File: src/rtl/if_stage_fetch_if.sv
// Fetch-stage bundle: hazard/redirect inputs, instruction-memory handshake and IF/ID outputs.
// The master side belongs to the fetch stage; the slave side is memory, hazard unit, EXE and ID.
interface if_stage_fetch_if;
   logic        freeze;
   logic        branch_taken;
   logic [31:0] branch_addr;
   logic        imem_req;
   logic [31:0] imem_addr;
   logic        imem_rvalid;
   logic [31:0] imem_rdata;
   logic [31:0] if_pc;
   logic [31:0] if_instr;
   logic        if_valid;

   modport master (
      input  freeze, branch_taken, branch_addr, imem_rvalid, imem_rdata,
      output imem_req, imem_addr, if_pc, if_instr, if_valid
   );

   modport slave (
      output freeze, branch_taken, branch_addr, imem_rvalid, imem_rdata,
      input  imem_req, imem_addr, if_pc, if_instr, if_valid
   );
endinterface

File: src/rtl/if_stage_fetch.sv
// PC, single-outstanding fetch FSM and IF/ID register; the word lands on IF/ID on the rvalid edge.
// Freeze holds IF/ID and parks a returned word in a one-entry buffer; branch_taken overrides freeze.
module if_stage_fetch #(
   parameter logic [31:0] RESET_PC  = 32'h0000_0000,
   parameter logic [31:0] NOP_INSTR = 32'h0000_0000
) (
   input  logic           clk,
   input  logic           rst,
   if_stage_fetch_if.master bus
);

   localparam logic [1:0] ST_REQ  = 2'd0;
   localparam logic [1:0] ST_WAIT = 2'd1;
   localparam logic [1:0] ST_HOLD = 2'd2;

   typedef struct packed {
      logic [31:0] pc;
      logic [31:0] instr;
      logic        valid;
   } ifid_t;

   logic [1:0]  r_state;
   logic [1:0]  w_state_nxt;
   logic [31:0] r_pc;
   logic [31:0] w_pc_nxt;
   logic [31:0] w_pc_inc;
   logic        r_drop;
   logic        w_drop_nxt;
   logic [31:0] r_buf;
   logic [31:0] w_buf_nxt;
   logic        r_buf_vld;
   logic        w_buf_vld_nxt;
   ifid_t       r_ifid;
   ifid_t       w_ifid_nxt;
   ifid_t       w_ifid_idle;
   ifid_t       w_ifid_flush;

   assign w_pc_inc = r_pc + 32'd4;

   // With no new word, IF/ID either holds (freeze) or turns into a bubble keeping its pc.
   always_comb begin
      w_ifid_idle = r_ifid;
      if (!bus.freeze) begin
         w_ifid_idle.instr = NOP_INSTR;
         w_ifid_idle.valid = 1'b0;
      end
   end

   assign w_ifid_flush = '{pc: 32'd0, instr: NOP_INSTR, valid: 1'b0};

   always_comb begin
      w_state_nxt   = r_state;
      w_pc_nxt      = r_pc;
      w_drop_nxt    = r_drop;
      w_buf_nxt     = r_buf;
      w_buf_vld_nxt = r_buf_vld;
      w_ifid_nxt    = r_ifid;

      if (bus.branch_taken) begin
         w_pc_nxt      = bus.branch_addr;
         w_ifid_nxt    = w_ifid_flush;
         w_buf_vld_nxt = 1'b0;
         case (r_state)
            // The request to the old pc still goes out; its response must be swallowed.
            ST_REQ: begin
               w_drop_nxt  = 1'b1;
               w_state_nxt = ST_WAIT;
            end
            ST_WAIT: begin
               if (bus.imem_rvalid) begin
                  w_drop_nxt  = 1'b0;
                  w_state_nxt = ST_REQ;
               end else begin
                  w_drop_nxt  = 1'b1;
               end
            end
            default: begin
               w_drop_nxt  = 1'b0;
               w_state_nxt = ST_REQ;
            end
         endcase
      end else begin
         case (r_state)
            ST_REQ: begin
               w_ifid_nxt  = w_ifid_idle;
               w_state_nxt = ST_WAIT;
            end
            ST_WAIT: begin
               if (!bus.imem_rvalid) begin
                  w_ifid_nxt = w_ifid_idle;
               end else if (r_drop) begin
                  // pc already holds the redirect target, so it is not advanced here.
                  w_ifid_nxt  = w_ifid_idle;
                  w_drop_nxt  = 1'b0;
                  w_state_nxt = ST_REQ;
               end else if (!bus.freeze) begin
                  w_ifid_nxt  = '{pc: w_pc_inc, instr: bus.imem_rdata, valid: 1'b1};
                  w_pc_nxt    = w_pc_inc;
                  w_state_nxt = ST_REQ;
               end else begin
                  w_buf_nxt     = bus.imem_rdata;
                  w_buf_vld_nxt = 1'b1;
                  w_state_nxt   = ST_HOLD;
               end
            end
            ST_HOLD: begin
               if (!bus.freeze) begin
                  w_ifid_nxt    = '{pc: w_pc_inc, instr: r_buf, valid: 1'b1};
                  w_pc_nxt      = w_pc_inc;
                  w_buf_vld_nxt = 1'b0;
                  w_state_nxt   = ST_REQ;
               end
            end
            default: begin
               w_state_nxt = ST_REQ;
            end
         endcase
      end
   end

   always_ff @(posedge clk or negedge rst) begin
      if (!rst) begin
         r_state   <= ST_REQ;
         r_pc      <= RESET_PC;
         r_drop    <= 1'b0;
         r_buf     <= NOP_INSTR;
         r_buf_vld <= 1'b0;
         r_ifid    <= '{pc: 32'd0, instr: NOP_INSTR, valid: 1'b0};
      end else begin
         r_state   <= w_state_nxt;
         r_pc      <= w_pc_nxt;
         r_drop    <= w_drop_nxt;
         r_buf     <= w_buf_nxt;
         r_buf_vld <= w_buf_vld_nxt;
         r_ifid    <= w_ifid_nxt;
      end
   end

   // Gating with rst keeps the request low while reset is held although the state is already REQ.
   assign bus.imem_req  = (r_state == ST_REQ) && rst;
   assign bus.imem_addr = r_pc;
   assign bus.if_pc     = r_ifid.pc;
   assign bus.if_instr  = r_ifid.instr;
   assign bus.if_valid  = r_ifid.valid;

endmodule

File: src/flat_wrapper.sv
// flat-port wrapper written by rule: the top's interface ports become plain ports
module if_stage_fetch_flat 
#(
   parameter logic [31:0] RESET_PC  = 32'h0000_0000,
   parameter logic [31:0] NOP_INSTR = 32'h0000_0000
)
  (clk, rst, bus_freeze, bus_branch_taken, bus_branch_addr, bus_imem_rvalid, bus_imem_rdata, bus_imem_req, bus_imem_addr, bus_if_pc, bus_if_instr, bus_if_valid);
  if_stage_fetch_if bus_i ();
  input  logic clk;
  input  logic rst;
  input wire logic [$bits(bus_i.freeze)-1:0] bus_freeze;
  input wire logic [$bits(bus_i.branch_taken)-1:0] bus_branch_taken;
  input wire logic [$bits(bus_i.branch_addr)-1:0] bus_branch_addr;
  input wire logic [$bits(bus_i.imem_rvalid)-1:0] bus_imem_rvalid;
  input wire logic [$bits(bus_i.imem_rdata)-1:0] bus_imem_rdata;
  output wire logic [$bits(bus_i.imem_req)-1:0] bus_imem_req;
  output wire logic [$bits(bus_i.imem_addr)-1:0] bus_imem_addr;
  output wire logic [$bits(bus_i.if_pc)-1:0] bus_if_pc;
  output wire logic [$bits(bus_i.if_instr)-1:0] bus_if_instr;
  output wire logic [$bits(bus_i.if_valid)-1:0] bus_if_valid;
  assign bus_i.freeze = bus_freeze;
  assign bus_i.branch_taken = bus_branch_taken;
  assign bus_i.branch_addr = bus_branch_addr;
  assign bus_i.imem_rvalid = bus_imem_rvalid;
  assign bus_i.imem_rdata = bus_imem_rdata;
  assign bus_imem_req = bus_i.imem_req;
  assign bus_imem_addr = bus_i.imem_addr;
  assign bus_if_pc = bus_i.if_pc;
  assign bus_if_instr = bus_i.if_instr;
  assign bus_if_valid = bus_i.if_valid;
  if_stage_fetch #(.RESET_PC(RESET_PC), .NOP_INSTR(NOP_INSTR)) u_core (.clk(clk), .rst(rst), .bus(bus_i));
endmodule
File: config.mk
export PLATFORM = ihp-sg13g2
export DESIGN_NAME = if_stage_fetch_flat
export DESIGN_NICKNAME = d
export VERILOG_FILES = /design/src/rtl/if_stage_fetch_if.sv /design/src/rtl/if_stage_fetch.sv /design/src/flat_wrapper.sv
export SDC_FILE = /design/constraint.sdc
export NUM_CORES = 1
export LEC_CHECK = 0
export BUFFER_PORTS_ARGS = -buffer_cell sg13g2_buf_4
export CORE_MARGIN = 24
export CORE_UTILIZATION = 56
export CTS_BUF_LIST = sg13g2_buf_4
export DETAILED_ROUTE_END_ITERATION = 10
export GPL_TIMING_DRIVEN = 0
export PLACE_DENSITY = 0.82
export SLEW_MARGIN = 10
export SYNTH_ARGS = -nofsm -noshare
export SYNTH_HDL_FRONTEND = slang
export SYNTH_SLANG_ARGS = --single-unit
export TNS_END_PERCENT = 10
File: constraint.sdc
create_clock -name clk -period 1.6 [get_ports clk]
set_input_delay 0.16 -clock clk [delete_from_list [all_inputs] [get_ports clk]]
set_output_delay 0.16 -clock clk [all_outputs]
set_load 0.01 [all_outputs]
==> results of run 1 <==
[registers in the layout, summed over array words and instances, names as in the netlist]
register / flops
u_core.r_state: 2
u_core.bus.if_valid: 1
u_core.r_buf: 32
u_core.bus.if_pc: 32
u_core.bus.imem_addr: 32
u_core.bus.if_instr: 32
u_core.r_drop: 1
[metal layers]
metal | GRT usage, % | wire (um) | vias up
Metal3 | 17.3 | 14600 | 299
Metal5 | 0 | 21 | -
Metal4 | 0.430 | 1880 | 5
Metal1 | - | - | 3210
Metal2 | 31.2 | 17900 | 3272
[final timing paths]
| kind | end | from | slack [ns] | depth (start not counted) |
|---|---|---|---|---|
| min | u_core.bus.imem_addr[30]$_DFFE_PN0P_ | bus_branch_addr[30] | 0.03 | 3 |
| max in group asynchronous | u_core.r_buf[10]$_DFFE_PN0P_ | rst | 0.52 | 6 |
| min in group asynchronous | u_core.bus.imem_addr[29]$_DFFE_PN0P_ | rst | 0.13 | 2 |
| max | u_core.bus.if_pc[28]$_DFFE_PN0P_ | u_core.bus.imem_addr[5]$_DFFE_PN0P_ | 0.07 | 9 |
| min reg2reg | u_core.bus.if_pc[0]$_DFFE_PN0P_ | u_core.bus.if_pc[0]$_DFFE_PN0P_ | 0.30 | 2 |
| max reg2reg | u_core.bus.if_pc[28]$_DFFE_PN0P_ | u_core.bus.imem_addr[5]$_DFFE_PN0P_ | 0.07 | 9 |
[synthesized netlist by cell type (all sizes together) (10+ instances only)]
cell type	n
xor2	16
nor3	39
nor4	10
nand3	24
a21oi	26
inv	43
dfrbpq	132
o21ai	75
nand4	23
nand2	77
buf	63
xnor2	27
nor2	30
mux2	71
[area by class of cell]
type,instances,area (um^2),area share [%]
Sequential cell,132,6470,37.5
Multi-Input combinational cell,463,5090,29.5
Timing Repair Buffer,298,3960,23.0
Buffer,63,751,4.36
Clock buffer,49,711,4.13
Inverter,43,234,1.36
Clock inverter,4,21.8,0.126
[worst max-delay path: stages, from the launching register on]
cell      delay [ns]
dfrbpq_1        0.21
buf_8           0.09
buf_1           0.18
nand3_1         0.17
nor2_2          0.10
buf_1           0.18
and3_1          0.15
buf_2           0.11
mux2_1          0.18
o21ai_1         0.04
[power by group through the flow]
stage	sequential, mW	clock (mW)	combinational (mW)
6_report	5.21	2.05	1.21
5_1_grt	5.24	2.21	1.30
4_1_cts	5.20	2.01	1.19
3_5_place_dp	5.24	0	1.08
3_3_place_gp	5.22	0	1.01
2_1_floorplan	5.22	0	0.535
[cell families after synthesis]
group | Yosys count | share of synthesized area [%]
compound gates | 110 | 8.23
xor+xnor | 43 | 4.98
buf+inv | 106 | 7.85
flops | 132 | 51.5
mux | 71 | 10.3
simple gates | 239 | 17.1
[cells in the final DEF (no fill, tap or decap), types with 3 or more instances in the layout]
master / synthesis / final
a21oi_1: 25 / 25
a221oi_1: 3 / 3
a22oi_1: 5 / 5
and2_1: 4 / 4
and3_1: 8 / 8
buf_1: 26 / 87
buf_2: 17 / 25
buf_4: 7 / 221
buf_8: 13 / 14
dfrbpq_1: 132 / 131
dlygate4sd3_1: 0 / 63
inv_1: 43 / 47
mux2_1: 71 / 71
nand2_1: 76 / 76
nand2b_1: 6 / 6
nand3_1: 24 / 24
nand4_1: 23 / 23
nor2_1: 29 / 29
nor2b_1: 7 / 7
nor3_1: 37 / 37
nor4_1: 8 / 8
o21ai_1: 75 / 75
or2_1: 3 / 3
xnor2_1: 27 / 27
xor2_1: 16 / 16
[what timing repair did]
action	in CTS	in global routing
hold endpoints to repair	62	1
setup buffers	0	4
setup endpoints to repair	0	56
hold buffers	62	1
gates resized for setup	0	8
==> out/metrics.cfg, run 1 <==
[cts]
cts_tree=done
cts_max_level=5
cts-buffers-inserted=49
clk_pin_slew_worst_paths_ns=0.04
clock-sinks=132
clock-root-buffer=buf_4
clk_latency_ns=0.40
ctsLongestPathBuffers=3

[worst_setup_path]
arrival_ns=1.80
crit_fanout=8
cp.required_ns=1.87
critPathLaunchType=register
cp-end-kind=register
critical_path_class=reg2reg

[power_and_ir_drop]
p_seq_share_pct=61.5
p_leak_nw=429
p_int_mw=6.80
clkPwrFrac_pct=24.2
combPwrFrac_pct=14.3
p_sw_share_pct=19.8
p_sw_mw=1.67
power_density_mw_per_mm2=492
ir_drop_uv=6520
power_mw=8.48

[timing]
finalSetupTns_ns=0
finalCritPeriodShare_pct=95.8
min_period_ns=1.53
hold_viol_final=0
rsz0062_at_grt=false
clock_skew_ns=0.00943
fmax_mhz=652
slew_headroom_pct=89.5
worstMarginPinSlew_ns=0.264
setup_viol=0
drv_fanout=1
layout_setup_ws_ns=0.0673
hold_ws_ns=0.0339
finalMaxSlewViolations=0

[synthesis]
yosys-top-cells-area=dfrbpq_1 52%, mux2_1 10%, o21ai_1 5.4%
ys_seq_area_share_pct=51.5
yosys.cell_types.count=35
syn_inst=701
ys_warn_count=1
synth_ff_type=dfrbpq_1
syn_nets=770
postSynthAreaPerCell_um2=17.9
ys_seq_elements=132
synth_area_mm2=0.0125
yosys.area.top_type=dfrbpq_1
synth_top_cell_area_share_pct=51.5

[run_status]
status=finished, violations left
violations=max-fanout violations

[floorplan]
die_h_um=198
initial_utilization_pct=58.5
core_mm2=0.0214
die_area_mm2=0.0391
tapCellCount=0
io_pins=167
rows=38
die_x_um=198

[routing]
routed_wl_mm=34.4
drc=0
wl_per_cell_um=32.7
vias=6786
drt_iter0_markers=543
dr.pass1.iters=5
ant_nets=0
vias_per_cell=6.45

[placement]
placed_area_mm2=0.0154
hpwl_mm=24.7
gp_congestion=0.572
dp_slack_ns=0.0487
dp.cells=932
port_buffers=165

[global_route]
grt_max_degree=17
overflow=0
grt_pass1_vias=6862
grtUsageTotal_pct=11.8
grt_pass1_wl_mm=52.0
antenna_found_initial=0

[job]
maxCapViolCount=0

[final_layout]
final_layout_size_suffix_gt1_share_pct=25.7
finalInstanceArea_mm2=0.0172
antennaDiodeCount=0
area_growth_pct=37.4
final_util_pct=80.4
fin_cells=1052
fillCellCount=769
final_nets=1119

[hold_path]
hp-class=in2reg

Note: power is estimated with default switching activity, not from simulation.
==> inputs of run 2 (changes only) <==
Settings changed: ABC_AREA from default to 1, CELL_PAD_IN_SITES_DETAIL_PLACEMENT from default to 1, CELL_PAD_IN_SITES_GLOBAL_PLACEMENT from default to 2, CORE_UTILIZATION 56 to 35.
==> out/metrics.cfg, run 2 <==
[run_status]
status=finished, violations left  ; unchanged
violations=max-fanout violations, negative setup slack  ; was max-fanout violations

[placement]
dp.cells=939  ; was 932
port_buffers=166  ; was 165
hpwl_mm=25.6  ; was 24.7 mm
gp_congestion=0.536  ; was 0.572

[final_layout]
final_cell_mix=228 x buf_4, 154 x nand2_1, 127 x dfrbpq_1, 116 x inv_1, 116 x o21ai_1  ; was 221 x buf_4, 131 x dfrbpq_1, 87 x buf_1, 76 x nand2_1, 75 x o21ai_1
area_growth_pct=47.2  ; was 37.4%
fin_cells=1100  ; was 1052
final_nets=1165  ; was 1119
final_common_cell=buf_4  ; unchanged
antennaDiodeCount=0  ; unchanged
final_layout_size_suffix_gt1_share_pct=27.0  ; was 25.7%

[global_route]
grtUsageTotal_pct=8.98  ; was 11.8%
grt_max_degree=17  ; unchanged
overflow=0  ; unchanged
antenna_found_initial=0  ; unchanged
grt_pass1_wl_mm=52.2  ; was 52.0 mm
grt_pass1_vias=7055  ; was 6862

[timing]
worstMarginPinSlew_ns=0.315  ; was 0.264 ns
slew_headroom_pct=87.4  ; was 89.5%
finalCritPeriodShare_pct=142  ; was 95.8%
hold_viol_final=0  ; unchanged
setup_viol=36  ; was 0
min_period_ns=2.27  ; was 1.53 ns
finalSetupTns_ns=-14.55  ; was 0 ns
finalMaxSlewViolations=0  ; unchanged
layout_setup_ws_ns=-0.672  ; was 0.0673 ns
clock_skew_ns=0.0186  ; was 0.00943 ns
rsz0062_at_grt=true  ; was false
fmax_mhz=440  ; was 652 MHz
drv_fanout=1  ; unchanged

[synthesis]
synth_ff_type=dfrbpq_1  ; unchanged
yosys.cell_types.count=24  ; was 35
ys_warn_count=1  ; unchanged
synth_top_cell_area_share_pct=57.4  ; was 51.5%
synth_area_mm2=0.0113  ; was 0.0125 mm^2
postSynthAreaPerCell_um2=15.7  ; was 17.9 um^2
ys_top_cells_by_count=162 x nand2_1, 132 x dfrbpq_1, 116 x o21ai_1  ; was 132 x dfrbpq_1, 76 x nand2_1, 75 x o21ai_1
yosys.area.top_type=dfrbpq_1  ; unchanged
syn_inst=716  ; was 701
ys_seq_area_share_pct=57.4  ; was 51.5%
syn_nets=785  ; was 770
yosys-top-cells-area=dfrbpq_1 57%, nand2_1 10%, o21ai_1 9.3%  ; was dfrbpq_1 52%, mux2_1 10%, o21ai_1 5.4%
ys_seq_elements=132  ; unchanged
synth_most_common_cell=nand2_1  ; was dfrbpq_1

[worst_setup_path]
critPathLaunchType=register  ; unchanged
cp-end-kind=register  ; unchanged
arrival_ns=2.54  ; was 1.80 ns
crit_fanout=4  ; was 8
critPathMaxStageDelay_ns=0.20  ; was 0.21 ns
critical_path_class=reg2reg  ; unchanged
cp_slowest_cell=dfrbpq_2  ; was dfrbpq_1
cp_common_cell=nor3_2  ; was buf_1
path_cells=inv_2, nor3_2, buf_1, nand4_1, buf_2, nor3_2, nand4_1, buf_2, nor3_2, nand4_1, nor3_2, nand4_1, buf_2, nor3_2, nand3_1, nand2_1, nand3_1, nand2_1  ; was buf_8, buf_1, nand3_1, nor2_2, buf_1, and3_1, buf_2, mux2_1, o21ai_1
cp.required_ns=1.87  ; about the same

[floorplan]
tapCellCount=0  ; unchanged
io_pins=167  ; unchanged
rows=46  ; was 38
die_x_um=227  ; was 198 um
core_mm2=0.0311  ; was 0.0214 mm^2
die_h_um=227  ; was 198 um
initial_utilization_pct=36.2  ; was 58.5%
die_area_mm2=0.0517  ; was 0.0391 mm^2

[cts]
clk_latency_ns=0.40  ; about the same
clk_pin_slew_worst_paths_ns=0.04  ; about the same
cts_tree=done  ; unchanged
clock-sinks=132  ; unchanged
clock-root-buffer=buf_4  ; unchanged
cts-buffers-inserted=49  ; unchanged
cts_max_level=5  ; unchanged
ctsLongestPathBuffers=3  ; unchanged

[power_and_ir_drop]
p_leak_nw=932  ; was 429 nW
p_sw_share_pct=20.2  ; was 19.8%
combPwrFrac_pct=14.6  ; was 14.3%
power_density_mw_per_mm2=516  ; was 492 mW/mm^2
p_seq_share_pct=61.4  ; was 61.5%
p_sw_mw=1.73  ; was 1.67 mW
ir_drop_uv=12200  ; was 6520 uV
clkPwrFrac_pct=24.0  ; was 24.2%
p_int_mw=6.82  ; was 6.80 mW

[routing]
routed_wl_mm=34.3  ; was 34.4 mm
drc=0  ; unchanged
ant_nets=0  ; unchanged
vias_per_cell=5.71  ; was 6.45
vias=6279  ; was 6786
wl_per_cell_um=31.2  ; was 32.7 um
dr.pass1.iters=4  ; was 5
drt_iter0_markers=260  ; was 543

[hold_path]
hp-class=in2reg  ; unchanged

[job]
maxCapViolCount=0  ; unchanged

## run 2: final timing paths
kind / cells past startpoint / start / end / slack (ns)
hold / removal: 5 / bus_branch_taken / u_core.bus.if_pc[10]$_DFFE_PN0P_ / 0.17
max in group asynchronous: 5 / rst / u_core.bus.if_instr[14]$_DFFE_PN0P_ / 0.63
setup reg to reg: 18 / u_core.bus.imem_addr[4]$_DFFE_PN0P_ / u_core.bus.if_pc[30]$_DFFE_PN0P_ / -0.67
setup / recovery: 18 / u_core.bus.imem_addr[4]$_DFFE_PN0P_ / u_core.bus.if_pc[30]$_DFFE_PN0P_ / -0.67
min in group asynchronous: 3 / rst / u_core.bus.if_instr[0]$_DFFE_PN0P_ / 0.30
hold reg to reg: 1 / u_core.r_state[1]$_DFFE_PN0P_ / u_core.r_state[0]$_DFFE_PN0P_ / 0.28
## run 2: layout make-up
type	instances	area, um^2
Buffer	38	412
Clock buffer	49	711
Clock inverter	6	32.7
Fill cell	2102	14600
Inverter	116	646
Multi-Input combinational cell	430	3880
Sequential cell	132	6480
Timing Repair Buffer	329	4410
## run 2: what timing repair did
| item | CTS | global route |
|---|---|---|
| pin swaps | 18 | 19 |
| setup buffers | 63 | 13 |
| hold buffers | 66 | 0 |
| resized for setup | 45 | 42 |
| setup endpoints to repair | 123 | 106 |
| endpoints found under the hold margin | 66 | 0 |
## run 2: cells by family (layout without fill, tap and decap cells)
| family | count (synthesis) | count (layout) | synth area share (%) |
|---|---|---|---|
| multiplexers | 8 | 8 | 1.29 |
| flip-flops | 132 | 132 | 57.4 |
| buffers and inverters | 154 | 538 | 8.88 |
| AO/OA/AOI/OAI | 140 | 140 | 11.5 |
| AND/OR/NAND/NOR | 281 | 281 | 20.7 |
| XOR/XNOR | 1 | 1 | 0.129 |
## run 2: per-layer routing
metal | vias to the layer above | GRT usage, % | wire, um
Metal1 | 3178 | - | -
Metal2 | 3010 | 22.4 | 18600
Metal3 | 91 | 14.3 | 15300
Metal4 | 0 | 0.0425 | 452
Metal5 | - | 0 | 0
## run 2: power groups by stage
stage	registers, mW	logic, mW	clock network [mW]
2_1_floorplan	5.27	0.426	0
3_3_place_gp	5.27	1.00	0
3_5_place_dp	5.28	1.08	0
4_1_cts	5.24	1.23	2.07
5_1_grt	5.28	1.37	2.23
6_report	5.25	1.25	2.05
## run 2: per-stage QoR
step                hold WS [ns]  util, %  power (mW)  area, um^2  setup WS [ns]
floorplan                  0.249        -        5.70       11300         -0.575
global placement           0.264     43.9        6.27       13700          -1.09
detailed placement         0.281     45.3        6.36       14100          -1.32
CTS                        0.107     53.1        8.54       16500         -0.718
global route               0.142     53.2        8.89       16600         -0.884
finish                     0.168     53.2        8.55       16600         -0.672
## run 2: critical path: cells and delay by family (launching register included)
family / cells / cell delay, ns
and+or+nand+nor: 13 / 1.47
buffers and inverters: 5 / 0.48
DFF: 1 / 0.20
==> inputs of run 3 (changes only) <==
Settings changed: MAX_ROUTING_LAYER from default to Metal4.
==> out/metrics.cfg, run 3 (same netlist as run 2, synthesis figures left out) <==
[global_route]
grt_pass1_wl_mm=52.4  ; was 52.2 mm
grt_max_degree=17  ; unchanged
antenna_found_initial=0  ; unchanged
overflow=0  ; unchanged
grt_pass1_vias=7088  ; was 7055
grtUsageTotal_pct=12.4  ; was 8.98%

[placement]
hpwl_mm=25.6  ; unchanged
gp_congestion=0.666  ; was 0.536
port_buffers=166  ; unchanged
dp.cells=939  ; unchanged

[timing]
hold_ws_ns=0.155  ; was 0.168 ns
worstMarginPinSlew_ns=0.304  ; was 0.315 ns
slew_headroom_pct=87.9  ; was 87.4%
rsz0062_at_grt=true  ; unchanged
finalMaxSlewViolations=0  ; unchanged
setup_viol=36  ; unchanged
finalCritPeriodShare_pct=143  ; was 142%
fmax_mhz=438  ; was 440 MHz
drv_fanout=1  ; unchanged
clock_skew_ns=0.0201  ; was 0.0186 ns
min_period_ns=2.28  ; was 2.27 ns
layout_setup_ws_ns=-0.682  ; was -0.672 ns
hold_viol_final=0  ; unchanged

[cts]
clock-sinks=132  ; unchanged
cts_max_level=5  ; unchanged
cts-buffers-inserted=49  ; unchanged
clk_latency_ns=0.41  ; was 0.40 ns
cts_tree=done  ; unchanged
clock-root-buffer=buf_4  ; unchanged
clk_pin_slew_worst_paths_ns=0.04  ; about the same
ctsLongestPathBuffers=3  ; unchanged

[final_layout]
final_common_cell=buf_4  ; unchanged
final_cell_mix=230 x buf_4, 154 x nand2_1, 126 x dfrbpq_1, 116 x inv_1, 116 x o21ai_1  ; was 228 x buf_4, 154 x nand2_1, 127 x dfrbpq_1, 116 x inv_1, 116 x o21ai_1
final_layout_size_suffix_gt1_share_pct=27.1  ; was 27.0%
antennaDiodeCount=0  ; unchanged
area_growth_pct=47.5  ; was 47.2%
fin_cells=1105  ; was 1100
fillCellCount=2104  ; was 2102
final_nets=1170  ; was 1165

[routing]
ant_nets=0  ; unchanged
wl_metal4_um=514  ; was 452 um
drc=0  ; unchanged
routed_wl_mm=34.4  ; was 34.3 mm
dr.pass1.iters=4  ; unchanged
vias_per_cell=5.71  ; about the same
drt_iter0_markers=263  ; was 260
drt-metal2-wl_mm=18.6  ; about the same
vias=6310  ; was 6279
wl_per_cell_um=31.1  ; was 31.2 um
metal3_length_mm=15.3  ; about the same

[hold_path]
hp-class=in2reg  ; unchanged
holdPathStages=5  ; unchanged

[floorplan]
core_mm2=0.0311  ; unchanged
die_h_um=227  ; unchanged
die_x_um=227  ; unchanged
initial_utilization_pct=36.2  ; unchanged
io_pins=167  ; unchanged
tapCellCount=0  ; unchanged
die_area_mm2=0.0517  ; unchanged
rows=46  ; unchanged

[worst_setup_path]
cp.required_ns=1.89  ; was 1.87 ns
arrival_ns=2.57  ; was 2.54 ns
cp-end-kind=register  ; unchanged
crit_fanout=3  ; was 4
critical_path_class=reg2reg  ; unchanged
r2r.worst_path.cells=19  ; was 18
r2r_setup_slack_ns=-0.68  ; was -0.67 ns
critPathLaunchType=register  ; unchanged

[run_status]
violations=max-fanout violations, negative setup slack  ; unchanged
status=finished, violations left  ; unchanged

[job]
maxCapViolCount=0  ; unchanged

[power_and_ir_drop]
ir_drop_uv=12400  ; was 12200 uV
p_leak_nw=929  ; was 932 nW
power_density_mw_per_mm2=515  ; was 516 mW/mm^2

run 3: cell count changes in the layout (fill, tap and decap cells not counted):
cell / before / now
dfrbpq_2: 5 / 6
buf_8: 14 / 13
dfrbpq_1: 127 / 126
buf_1: 92 / 95
buf_2: 16 / 17
buf_4: 228 / 230
run 3: worst paths after layout:
kind / from / endpoint
setup / recovery: u_core.bus.imem_addr[4]$_DFFE_PN0P_ / u_core.bus.if_pc[31]$_DFFE_PN0P_
hold / removal: bus_branch_taken / u_core.bus.if_pc[10]$_DFFE_PN0P_
setup reg to reg: u_core.bus.imem_addr[4]$_DFFE_PN0P_ / u_core.bus.if_pc[31]$_DFFE_PN0P_
hold reg to reg: u_core.r_state[1]$_DFFE_PN0P_ / u_core.r_state[0]$_DFFE_PN0P_
max in group asynchronous: rst / u_core.bus.if_instr[14]$_DFFE_PN0P_
min in group asynchronous: rst / u_core.bus.if_instr[0]$_DFFE_PN0P_
run 3: area by class of cell:
type | count | area, um^2 | area share (%)
plain buffers | 38 | 414 | 2.49
clock buffers | 49 | 711 | 4.28
clock inverters | 6 | 32.7 | 0.197
inverters | 116 | 646 | 3.89
multi-input cells | 430 | 3880 | 23.4
flip-flops and latches | 132 | 6480 | 39.0
repair buffers | 334 | 4440 | 26.7
run 3: report_power, final:
| part | switching [mW] | internal (mW) | total, mW |
|---|---|---|---|
| Sequential | 0.204 | 5.04 | 5.25 |
| Clock | 0.932 | 1.13 | 2.06 |
| Combinational | 0.597 | 0.650 | 1.25 |
run 3: worst max-delay path: stages (launching register included):
cell,delay [ns]
dfrbpq_2,0.20
inv_2,0.05
nor3_2,0.10
buf_1,0.09
nand4_1,0.10
buf_2,0.12
nor3_2,0.12
nand4_1,0.11
buf_2,0.11
nor3_2,0.10
nand4_1,0.18
nor3_2,0.15
nand4_1,0.12
buf_2,0.12
nor3_2,0.13
buf_1,0.11
nand4_1,0.11
nand2_2,0.05
nand2_2,0.06
nand2_1,0.04
run 3: timing repair:
action                                  in CTS  in global routing
gates resized for setup                     45                 45
gates cloned                                 0                  0
endpoints found under the hold margin       66                  0
pin swaps                                   18                 19
setup buffers                               63                 18
hold buffers                                66                  0
endpoints found under the setup margin     123                106
run 3: per-stage QoR:
step           util, %  instance area (um^2)  power, mW  setup TNS (ns)  worst slack, ns
2_1_floorplan        -                 11300       5.70          -10.62           -0.575
3_3_place_gp      43.9                 13700       6.27          -29.78            -1.09
3_5_place_dp      45.3                 14100       6.36          -56.65            -1.32
4_1_cts           53.1                 16500       8.54          -22.62           -0.718
5_1_grt           53.3                 16600       8.89          -21.13           -0.875
6_report          53.3                 16600       8.55          -15.29           -0.682
run 3: layer usage:
metal	part of all wire (%)	track usage, %	vias up
Metal5	0	-	-
Metal2	54	22.4	3043
Metal3	44	14.3	81
Metal4	1.5	0.0425	0
Metal1	-	-	3186
